**src/rtl/decode_issue_ctrl.sv**
```systemverilog
// Fetch-to-decode sequencing buffer: a small FIFO of instruction/PC pairs.
// Each entry is tagged with its immediate class and legality when it is pushed.
// The head entry and its tags are presented to decode, and the outputs read 0 while the FIFO is empty.
module decode_issue_ctrl #(
    parameter int unsigned DEPTH = 2,
    parameter int unsigned CNT_W = $clog2(DEPTH + 1)
) (
    input  logic             i_Clk,
    input  logic             i_Rst_n,
    input  logic             i_FetchValid,
    output logic             o_FetchReady,
    input  logic [31:0]      i_FetchInstr,
    input  logic [31:0]      i_FetchPc,
    input  logic             i_Stall,
    input  logic             i_Flush,
    output logic             o_DecValid,
    output logic [31:0]      o_DecInstr,
    output logic [31:0]      o_DecPc,
    output logic [2:0]       o_ImmType,
    output logic             o_Illegal,
    output logic [CNT_W-1:0] o_Count
);

    localparam int unsigned PTR_W = $clog2(DEPTH);

    localparam logic [2:0] IMM_NONE = 3'd0;
    localparam logic [2:0] IMM_I    = 3'd1;
    localparam logic [2:0] IMM_S    = 3'd2;
    localparam logic [2:0] IMM_B    = 3'd3;
    localparam logic [2:0] IMM_U    = 3'd4;
    localparam logic [2:0] IMM_J    = 3'd5;

    logic [31:0]      instr_q [DEPTH];
    logic [31:0]      pc_q    [DEPTH];
    logic [2:0]       imm_q   [DEPTH];
    logic [DEPTH-1:0] ill_q;
    logic [PTR_W-1:0] rd_ptr_q, wr_ptr_q;
    logic [CNT_W-1:0] count_q;
    // Holds ready low until the first clock edge after reset is released.
    logic             ready_en_q;

    logic       push, pop;
    logic [2:0] push_imm;
    logic       push_ill;

    assign o_DecValid   = (count_q != '0);
    assign o_FetchReady = ready_en_q && (count_q < CNT_W'(DEPTH)) && !i_Flush;
    assign push         = i_FetchValid && o_FetchReady;
    assign pop          = o_DecValid && !i_Stall;
    assign o_Count      = count_q;

    // Classify the incoming instruction's immediate format and legality.
    always_comb begin
        push_imm = IMM_NONE;
        push_ill = 1'b0;
        unique case (i_FetchInstr[6:0])
            7'b0010011, 7'b0000011, 7'b1100111: push_imm = IMM_I;
            7'b0100011:                         push_imm = IMM_S;
            7'b1100011:                         push_imm = IMM_B;
            7'b0110111, 7'b0010111:             push_imm = IMM_U;
            7'b1101111:                         push_imm = IMM_J;
            7'b0110011, 7'b1110011, 7'b0001111: push_imm = IMM_NONE;
            default:                            push_ill = 1'b1;
        endcase
        if (i_FetchInstr[1:0] != 2'b11) begin
            push_ill = 1'b1;
        end
    end

    // Pointer, occupancy and ready-enable state; flush overrides push and pop.
    always_ff @(posedge i_Clk or negedge i_Rst_n) begin
        if (!i_Rst_n) begin
            rd_ptr_q   <= '0;
            wr_ptr_q   <= '0;
            count_q    <= '0;
            ready_en_q <= 1'b0;
        end else begin
            ready_en_q <= 1'b1;
            if (i_Flush) begin
                rd_ptr_q <= '0;
                wr_ptr_q <= '0;
                count_q  <= '0;
            end else begin
                if (push) wr_ptr_q <= wr_ptr_q + PTR_W'(1);
                if (pop)  rd_ptr_q <= rd_ptr_q + PTR_W'(1);
                if (push && !pop)      count_q <= count_q + CNT_W'(1);
                else if (pop && !push) count_q <= count_q - CNT_W'(1);
            end
        end
    end

    // Entry storage, written at the write pointer on an accepted push.
    always_ff @(posedge i_Clk or negedge i_Rst_n) begin
        if (!i_Rst_n) begin
            for (int i = 0; i < int'(DEPTH); i++) begin
                instr_q[i] <= '0;
                pc_q[i]    <= '0;
                imm_q[i]   <= IMM_NONE;
            end
            ill_q <= '0;
        end else if (push) begin
            instr_q[wr_ptr_q] <= i_FetchInstr;
            pc_q[wr_ptr_q]    <= i_FetchPc;
            imm_q[wr_ptr_q]   <= push_imm;
            ill_q[wr_ptr_q]   <= push_ill;
        end
    end

    // Present the head entry, forced to zero when the FIFO is empty.
    always_comb begin
        o_DecInstr = '0;
        o_DecPc    = '0;
        o_ImmType  = IMM_NONE;
        o_Illegal  = 1'b0;
        if (o_DecValid) begin
            o_DecInstr = instr_q[rd_ptr_q];
            o_DecPc    = pc_q[rd_ptr_q];
            o_ImmType  = imm_q[rd_ptr_q];
            o_Illegal  = ill_q[rd_ptr_q];
        end
    end

endmodule

```
**config.mk**
```make
export PLATFORM = asap7
export DESIGN_NAME = decode_issue_ctrl
export DESIGN_NICKNAME = d
export VERILOG_FILES = /design/src/rtl/decode_issue_ctrl.sv
export SDC_FILE = /design/constraint.sdc
export NUM_CORES = 1
export LEC_CHECK = 0
export BUFFER_PORTS_ARGS = -buffer_cell BUFx4_ASAP7_75t_R
export CORE_UTILIZATION = 50
export CORNER = WC
export DETAILED_ROUTE_END_ITERATION = 16
export PLACE_DENSITY = 0.7
export SLEW_MARGIN = 20
export SYNTH_ARGS = -nofsm -noshare
export SYNTH_HDL_FRONTEND = slang
export SYNTH_SLANG_ARGS = --single-unit
export TNS_END_PERCENT = 100
```
**constraint.sdc**
```tcl
# times in ps, capacitances in fF
create_clock -name i_Clk -period 620 [get_ports i_Clk]
set_clock_uncertainty 10 [all_clocks]
set_input_delay 62 -clock i_Clk [delete_from_list [all_inputs] [get_ports i_Clk]]
set_output_delay 62 -clock i_Clk [all_outputs]
set_load 1 [all_outputs]
```
==> metrics.md, run 1 <==
| Metric | Value |
|---|---|
| PD cells | `4800 nW/um^2` |
| WS Path Type | `flop to output pin` |
| Worst path required time | `548 ps` |
| CTS tree | `built` |
| Routed WL per cell | `1.68 um` |
| Mapped Area | `110 um^2` |
| Yosys cell types | `25` |
| CTS sink count | `141` |
| Most frequent cell after synthesis | `DFFASRHQNx1` |
| GRT Util Overall | `9.16%` |
| Chip height | `16.8 um` |
| First-pass GRT wire length | `3400 um` |
| Worst-case reg-to-reg path depth | `5` |
| Area Growth Syn to Fin | `28.3%` |
| Clock Tree Buf Depth | `2` |
| Worst min path class | `input pin to asynchronous set/reset pin` |
| Worst-Skew Late Latency | `121 ps` |
| Post-Synthesis Cells | `783` |
| Startpoint types | `flop` |
| Layout Utilization | `65.4%` |
| H-tree Lvls | `4` |
| CP max FO | `75` |
| Period Utilization, post-route | `92.6%` |
| Initial drt markers | `161` |
| Vias in the first global route | `7303` |
| Peak VDD IR | `0.00210 V` |
| Final Hold Vio Count | `0` |
| Core Box Area | `216 um^2` |
| Total negative slack | `0 ps` |
| Yosys warns | `1` |
| Clk slew on worst S/H paths | `23 ps` |
| # diodes | `0` |
| Final setup violation count | `0` |
| Crit Reg-Reg Startpoint | `o_Count[1]` |
| Status | `completed` |
| Dpl ws | `154 ps` |
| Synth area leader | `DFFASRHQNx1` |
| Vias per cell | `6.19` |
| Number of remaining DRC errors | `0` |
| Ys async rst share | `100%` |
| Via count | `7707` |
| Final wirelength | `2090 um` |
| Critical Path, Cell by Cell | `BUFx5 > NAND2x1 > OA211x2 > BUFx4` |
| Worst Max-Slew Pin Slew | `271 ps` |
| Final net count | `1196` |
| Mapped Avg Cell Area | `0.141 um^2` |
| Slowest cell on the critical path | `DFFASRHQNx1` |
| CP endpoint | `o_DecInstr[25]` |
| Top cells by area, synth | `DFFASRHQNx1, NAND2x1, OA211x2, BUFx2, OA21x2` |
| LEAKAGE | `1570 nW` |
| Critical Path Max Stage Delay | `93 ps` |
| Fmax | `1740 MHz` |
| TritonCTS buffer count | `17` |
| Synth Register Bits | `141` |
| CTS root buf | `BUFx4` |
| MaxCap Viol Count | `0` |
| Ratio of cells with drive above 1 in the final layout | `42.5%` |
| Commonest cells in the synthesized netlist | `DFFASRHQNx1, NAND2x1, BUFx2` |
| Routability Congestion | `0.536` |
| Overflow after GRT | `0` |
| Minimum clock period | `574 ps` |
| Synth top area share | `48.6%` |
| Placed cell count | `1066` |
| Final worst-path setup slack | `45.6 ps` |
| Register area share after synthesis | `48.6%` |
| CP Capture Type | `output pin` |
| Final HPWL DP | `1310 um` |
| Std cell rows | `54` |
| Final cell count without fillers | `1246` |
| Critical Path AT | `502 ps` |
| Initial core utilization | `51.0%` |
| Crit path from | `rd_ptr_q` |
| Reg-to-reg endpoint | `instr_q[14]` |
| Flop2flop setup slack | `137 ps` |
| RSZ-0062 raised after global routing | `false` |
| Slew margin rel. | `15.2%` |
| Largest net degree at the start of global routing | `83` |
| # IOs | `141` |
| Slew Viols, Final | `0` |
| Die ar. | `283 um^2` |
| Post-synth top flop | `DFFASRHQNx1` |
| I/O Buffers | `140` |
| Die Width | `16.8 um` |
| First-pass iteration count of the detailed router | `3` |
| Antenna Nets Post-Route | `0` |
report_power, final:
group | switching [mW] | internal [mW]
combinational | 0.0761 | 0.115
sequential | 0.0335 | 0.247
clock | 0.0813 | 0.123
cell usage in the layout (no fill, tap or decap), drive strengths merged, types with 3 or more instances in the layout:
cell	synthesis	layout
AO21	73	73
NOR2	72	72
INV	78	85
OA21	67	67
TIEHI	1	142
AND2	4	4
NAND2	135	135
AND3	5	5
BUF	120	327
AND4	4	4
OA31	3	3
OA211	68	68
DFFASRHQN	141	141
final cells by class:
cell class / count / area (um^2)
fill: 1184 / 74.6
tie: 142 / 6.21
timing repair buffer: 304 / 26.9
clock buffer: 23 / 4.56
tap: 108 / 3.15
multi-input combinational: 443 / 42.9
inverter: 78 / 3.44
clock inverter: 7 / 0.598
sequential: 141 / 53.5
routing by layer:
metal | global-route usage [%] | wire [um] | vias up
M1 | - | - | 3017
M2 | 20.8 | 803 | 4225
M3 | 18.4 | 1030 | 383
M4 | 3.03 | 187 | 82
M5 | 2.74 | 66 | 0
M6 | 0 | 0 | 0
M7 | 0 | 0 | -
registers in the layout (all words and copies together) (netlist names):
signal,cells
rd_ptr_q,1
imm_q,6
ill_q,2
o_Count,2
pc_q,64
ready_en_q,1
instr_q,64
wr_ptr_q,1
cells by family (layout without fill, tap and decap cells):
group	after synthesis	count (layout)	synth area share, %
flip-flops	141	141	48.6
other	1	142	0.0398
AND/OR/NAND/NOR	225	225	18.2
buffers and inverters	198	412	12.4
XOR/XNOR	3	3	0.437
AO/OA/AOI/OAI	215	215	20.3
metrics by stage:
step,power (mW),instance area [um^2],hold slack [ps]
2_1_floorplan,0.427,116,23.8
3_3_place_gp,0.462,125,82.0
3_5_place_dp,0.463,125,87.1
4_1_cts,0.679,139,0.0862
5_1_grt,0.702,141,0.111
6_report,0.678,141,5.64
worst min path at each step:
stage / endpoint / slack [ps] / depth (start not counted)
floorplan: ill_q[0] / 24 / 0
global placement: instr_q[19] / 82 / 1
detailed placement: instr_q[50] / 87 / 1
CTS: instr_q[35] / 0.09 / 3
global route: instr_q[34] / 0.1 / 3
finish: instr_q[50] / 6 / 4
worst max-delay path: cells and delay by family, from the launching register on:
kind	cells	cell delay [ps]
compound gates	1	67
buf+inv	2	135
flops	1	93
simple gates	1	29
what timing repair did:
| action | CTS | global route |
|---|---|---|
| setup buffers | 0 | 0 |
| hold endpoints to repair | 209 | 25 |
| hold buffers | 127 | 23 |
No activity file was read; power rests on OpenSTA's default activity.
==> inputs of run 2 (changes only) <==
==> constraint.sdc (replaced) <==
# times in ps, capacitances in fF
create_clock -name i_Clk -period 735 [get_ports i_Clk]
set_clock_uncertainty 10 [all_clocks]
set_input_delay 73.5 -clock i_Clk [delete_from_list [all_inputs] [get_ports i_Clk]]
set_output_delay 73.5 -clock i_Clk [all_outputs]
set_load 1 [all_outputs]
==> run 2 against run 1 <==
Cell count shrank 5.9%. Global-route usage shrank 0.27 points. Cell area shrank 4.1%. Sequential share of layout area grew 1.6 points. Die area is the same. Setup slack gained 48 ps. Critical path depth is the same. Critical path type unchanged. Clock power shrank 21%. Core utilization shrank 2.7 points. Hold slack gained 3.0 ps. Sequential power shrank 15%.
==> metrics.md, run 2 (synthesis gave the netlist of run 1 again) <==
| Metric | Value |
|---|---|
| MaxCap Viol Count | `0` |
| CTS tree | `built` |
| Sw frac | `29.8%` |
| Switch Pwr | `165 uW` |
| Worst path required time | `652 ps` |
| Clock Tree Buf Depth | `2` |
| Clock network power share | `29.0%` |
| Total power | `555 uW` |
| Largest net degree at the start of global routing | `76` |
| Number of remaining DRC errors | `0` |
| Critical Path AT | `558 ps` |
| Layout fillers | `1203` |
| Dpl ws | `226 ps` |
| Slew margin rel. | `29.2%` |
| Setup bufs post-CTS | `0` |
| I/O Buffers | `140` |
| TritonCTS buffer count | `17` |
| Worst-Skew Late Latency | `122 ps` |
| CTS root buf | `BUFx4` |
| Total negative slack | `0 ps` |
| Die ar. | `283 um^2` |
| Final wirelength | `2010 um` |
| Final Instance Area | `135 um^2` |
| Routed WL per cell | `1.72 um` |
| Initial drt markers | `202` |
| Overflow after GRT | `0` |
| Core Box Area | `216 um^2` |
| Vias per cell | `6.36` |
| CP max FO | `36` |
| H-tree Lvls | `4` |
| Ratio of cells with drive above 1 in the final layout | `38.5%` |
| Peak VDD IR | `0.00150 V` |
| Via count | `7454` |
| CTS Hold Bufs | `67` |
| Final cell count without fillers | `1172` |
| Flop2flop setup slack | `217 ps` |
| Status | `completed` |
| First-pass iteration count of the detailed router | `4` |
| Biggest regs | `instr_q (64), pc_q (64), imm_q (6)` |
| Startpoint types | `flop` |
| Antenna Nets Post-Route | `0` |
| First-pass GRT wire length | `3320 um` |
| Placed cell count | `1067` |
| Clk slew on worst S/H paths | `24 ps` |
| Final HPWL DP | `1340 um` |
| PD cells | `4100 nW/um^2` |
| CP Capture Type | `output pin` |
| DP Area | `125 um^2` |
| Most frequent cells in the layout | `TIEHIx1, DFFASRHQNx1, BUFx4` |
| Worst min path class | `input pin to flop` |
| Routability Congestion | `0.545` |
| Vias in the first global route | `6991` |
| # IOs | `141` |
| Final worst-path setup slack | `93.7 ps` |
| Area of the multi-input gates | `42.9 um^2` |
| Slew Viols, Final | `0` |
| Area Growth Syn to Fin | `23.0%` |
| Final net count | `1120` |
| Part of the power in registers | `42.9%` |
| # diodes | `0` |
| LEAKAGE | `1490 nW` |
| RSZ-0062 raised after global routing | `false` |
| Fmax | `1560 MHz` |
| Period Utilization, post-route | `87.3%` |
| Chip height | `16.8 um` |
| Initial core utilization | `51.0%` |
| Int Power | `388 uW` |
| Die Width | `16.8 um` |
| Final setup violation count | `0` |
| Combinational Power Share | `28.1%` |
| Final Hold Vio Count | `0` |
| Worst Max-Slew Pin Slew | `226 ps` |
| Commonest non-fill, non-tap cell in the layout | `TIEHIx1` |
| FF+latch area | `53.5 um^2` |
| GRT Util Overall | `8.89%` |
| Minimum clock period | `641 ps` |
| WS Path Type | `flop to output pin` |
| CTS sink count | `141` |
| Std cell rows | `54` |
[run 2: cell types whose count changed in the layout (fill, tap and decap cells not counted), sizes merged]
cell,delta
INV,+5
BUF,-79
[run 2: power groups by stage]
stage | combinational (mW) | clock (mW) | sequential (mW)
after detailed placement | 0.151 | 0 | 0.241
after global placement | 0.149 | 0 | 0.241
after CTS | 0.156 | 0.163 | 0.238
after floorplan | 0.124 | 0 | 0.237
after global routing | 0.166 | 0.169 | 0.241
final | 0.156 | 0.161 | 0.238
[run 2: layout make-up]
class / count / area share [%]
multi-input cells: 443 / 31.7
tie cells: 142 / 4.59
inverters: 78 / 2.54
well taps: 108 / 2.33
repair buffers: 228 / 15.8
clock inverters: 12 / 0.808
flip-flops and latches: 141 / 39.5
clock buffers: 20 / 2.73
[run 2: final timing paths]
check | cells after the start | end | start
max in group asynchronous | 4 | pc_q[57] | i_Rst_n
min in group asynchronous | 4 | instr_q[18] | i_Rst_n
setup reg to reg | 5 | instr_q[18] | o_Count[1]
setup / recovery | 4 | o_DecInstr[19] | rd_ptr_q
hold / removal | 3 | instr_q[50] | i_FetchInstr[18]
hold reg to reg | 2 | pc_q[12] | pc_q[12]
[run 2: through the flow]
stage	hold slack (ps)	util, %
after global routing	0.0965	62.7
final	8.64	62.7
after global placement	92.4	58.0
after detailed placement	92.3	58.0
after CTS	3.04	62.5
after floorplan	35.3	-
[run 2: metal layers]
layer | up-vias | wire length, um | track usage, %
M4 | 81 | 209 | 3.62
M6 | 0 | 0 | 0
M1 | 2867 | - | -
M3 | 387 | 920 | 16.4
M7 | - | 0 | 0
M5 | 0 | 71 | 2.67
M2 | 4119 | 811 | 21.4
[run 2: worst max-delay path, stage by stage (launching register included)]
cell	delay [ps]
DFFASRHQNx1	182
BUFx5	111
NAND2x1	23
OA211x2	58
BUFx4	43
==> inputs of run 3 (changes only) <==
--- a/config.mk
+++ b/config.mk
@@ -6,10 +6,11 @@
 export NUM_CORES = 1
 export LEC_CHECK = 0
 export BUFFER_PORTS_ARGS = -buffer_cell BUFx4_ASAP7_75t_R
-export CORE_UTILIZATION = 50
+export CORE_UTILIZATION = 63
 export CORNER = WC
+export CTS_BUF_LIST = BUFx8_ASAP7_75t_R
 export DETAILED_ROUTE_END_ITERATION = 16
-export PLACE_DENSITY = 0.7
+export PLACE_DENSITY = 0.86
 export SLEW_MARGIN = 20
 export SYNTH_ARGS = -nofsm -noshare
 export SYNTH_HDL_FRONTEND = slang
==> run 3 against run 2 <==
First-iteration DRC count is 3.0% lower. Critical path depth stayed put. Sequential share of layout area is 1.7 points higher. Critical endpoint is now o_DecInstr[29]. Core utilization is 13 points higher. Largest cell class unchanged. Non-clock buffer count is 73 lower.
==> metrics.md, run 3 (synthesis gave the netlist of run 1 again) <==
| Metric | Value |
|---|---|
| GRT Util Overall | `10.4%` |
| Hold_sp | `i_FetchInstr[28]` |
| CP max FO | `38` |
| Final HPWL DP | `1290 um` |
| Via count | `7127` |
| Critical Path, Cell by Cell | `NAND2x1 > BUFx2 > OA211x2 > BUFx4` |
| Clock Tree Buf Depth | `2` |
| Fmax | `1790 MHz` |
| WS Path Type | `flop to output pin` |
| Commonest non-fill, non-tap cell in the layout | `TIEHIx1` |
| Sw frac | `28.9%` |
| Int Power | `383 uW` |
| Slew margin rel. | `37.3%` |
| Vias per cell | `6.56` |
| Peak VDD IR | `0.00158 V` |
| Combinational Power Share | `28.0%` |
| Setup bufs post-CTS | `0` |
| Worst Max-Slew Pin Slew | `201 ps` |
| Routed WL per cell | `1.78 um` |
| Final Hold Vio Count | `0` |
| DP Area | `124 um^2` |
| Initial core utilization | `64.4%` |
| Ratio of cells with drive above 1 in the final layout | `34.0%` |
| CTS root buf | `BUFx8` |
| Die ar. | `231 um^2` |
| CTS sink count | `141` |
| Vias in the first global route | `6729` |
| Startpoint types | `flop` |
| Final setup violation count | `0` |
| Die Width | `15.2 um` |
| Crit path buffers/inverters | `2` |
| Worst-case reg-to-reg path depth | `5` |
| Period Utilization, post-route | `76.0%` |
| Area Growth Syn to Fin | `18.0%` |
| Critical Path AT | `475 ps` |
| Initial drt markers | `196` |
| H-tree Lvls | `4` |
| I/O Buffers | `140` |
| Worst hold stages | `2` |
| Crit Reg-Reg Startpoint | `o_Count[1]` |
| Minimum clock period | `559 ps` |
| TritonCTS buffer count | `17` |
| Std cell rows | `48` |
| MaxCap Viol Count | `0` |
| Slowest cell on the critical path | `DFFASRHQNx1` |
| RSZ-0062 raised after global routing | `false` |
| Final worst-path setup slack | `176 ps` |
| Part of the power in registers | `43.9%` |
| Worst path required time | `652 ps` |
| Number of remaining DRC errors | `0` |
| # diodes | `0` |
| Dpl ws | `241 ps` |
| Critical Path Max Stage Delay | `123 ps` |
| Total negative slack | `0 ps` |
| Most frequent cells in the layout | `TIEHIx1, DFFASRHQNx1, BUFx4` |
| Status | `completed` |
| Core Box Area | `171 um^2` |
| Flop2flop setup slack | `236 ps` |
| Switch Pwr | `157 uW` |
| Final Instance Area | `130 um^2` |
| LEAKAGE | `1420 nW` |
| Worst-Skew Late Latency | `89 ps` |
| Final wirelength | `1930 um` |
| Worst Hold Path EP | `instr_q[60]` |
| Largest net degree at the start of global routing | `96` |
| Clk slew on worst S/H paths | `25 ps` |
| Crit path max-delay family | `buffers and inverters` |
| Clock network power share | `28.1%` |
| Worst min path class | `input pin to flop` |
| Antenna Nets Post-Route | `0` |
| Final net count | `1047` |
| First-pass GRT wire length | `3150 um` |
| Routability Congestion | `0.559` |
| Biggest regs | `instr_q (64), pc_q (64), imm_q (6)` |
| CTS tree | `built` |
| Total power | `542 uW` |
| Reg-to-reg endpoint | `instr_q[18]` |
| First-pass iteration count of the detailed router | `3` |
| Overflow after GRT | `0` |
| PD cells | `4170 nW/um^2` |
| Slew Viols, Final | `0` |
| CP Capture Type | `output pin` |
| Chip height | `15.2 um` |
| # IOs | `141` |
==> run 3: changes by cell type in the layout (fill, tap and decap cells not counted), moves of 2 or more <==
cell,change
INVx2,+4
INVx5,-4
BUFx16f,+2
BUFx5,-2
BUFx10,-16
BUFx2,-74
BUFx8,+21
INVx3,-3
==> run 3: per-layer routing <==
layer / global-route usage, % / vias to the layer above / part of all wire (%) / wire length, um
M2: 23.3 / 3859 / 34 / 655
M6: 0 / 0 / 0 / 0
M7: 0 / - / 0 / 0
M3: 20.6 / 457 / 50 / 965
M1: - / 2721 / - / -
M4: 3.85 / 90 / 12 / 225
M5: 3.56 / 0 / 4.3 / 83
==> run 3: timing repair <==
item / in CTS / in global routing
hold endpoints to repair: 0 / 23
hold buffers: 0 / 2
resized for setup: 0 / 0
==> run 3: area by class of cell <==
type,count,area (um^2)
inverters,78,3.44
well taps,96,2.80
tie cells,142,6.21
multi-input cells,443,42.9
repair buffers,155,16.3
clock inverters,9,0.700
clock buffers,23,4.02
flip-flops and latches,141,53.5
fillers,869,41.0
==> run 3: how the worst max path moves through the flow <==
stage / startpoint / to / slack [ps] / cells after the start
after CTS: o_Count[1] / o_ImmType[1] / 177 / 4
final: o_Count[1] / o_DecInstr[29] / 176 / 4
after floorplan: o_Count[1] / o_DecPc[24] / 317 / 5
after detailed placement: i_Flush / instr_q[50] / 241 / 5
after global routing: o_Count[1] / o_ImmType[1] / 164 / 4
after global placement: i_Flush / instr_q[46] / 244 / 6
==> run 3: power groups by stage <==
stage          Clock [mW]  Sequential [mW]  Combinational (mW)
2_1_floorplan           0            0.237               0.124
3_3_place_gp            0            0.240               0.148
3_5_place_dp            0            0.241               0.150
4_1_cts             0.153            0.238               0.151
5_1_grt             0.159            0.240               0.160
6_report            0.152            0.238               0.152
==> run 3: metrics by stage <==
stage,utilization (%),std cells,hold slack (ps)
after floorplan,-,924,35.3
after global placement,72.8,1051,91.9
after detailed placement,72.8,1051,92.4
after CTS,75.5,1083,7.86
after global routing,76.0,1087,8.70
final,76.0,1087,13.6
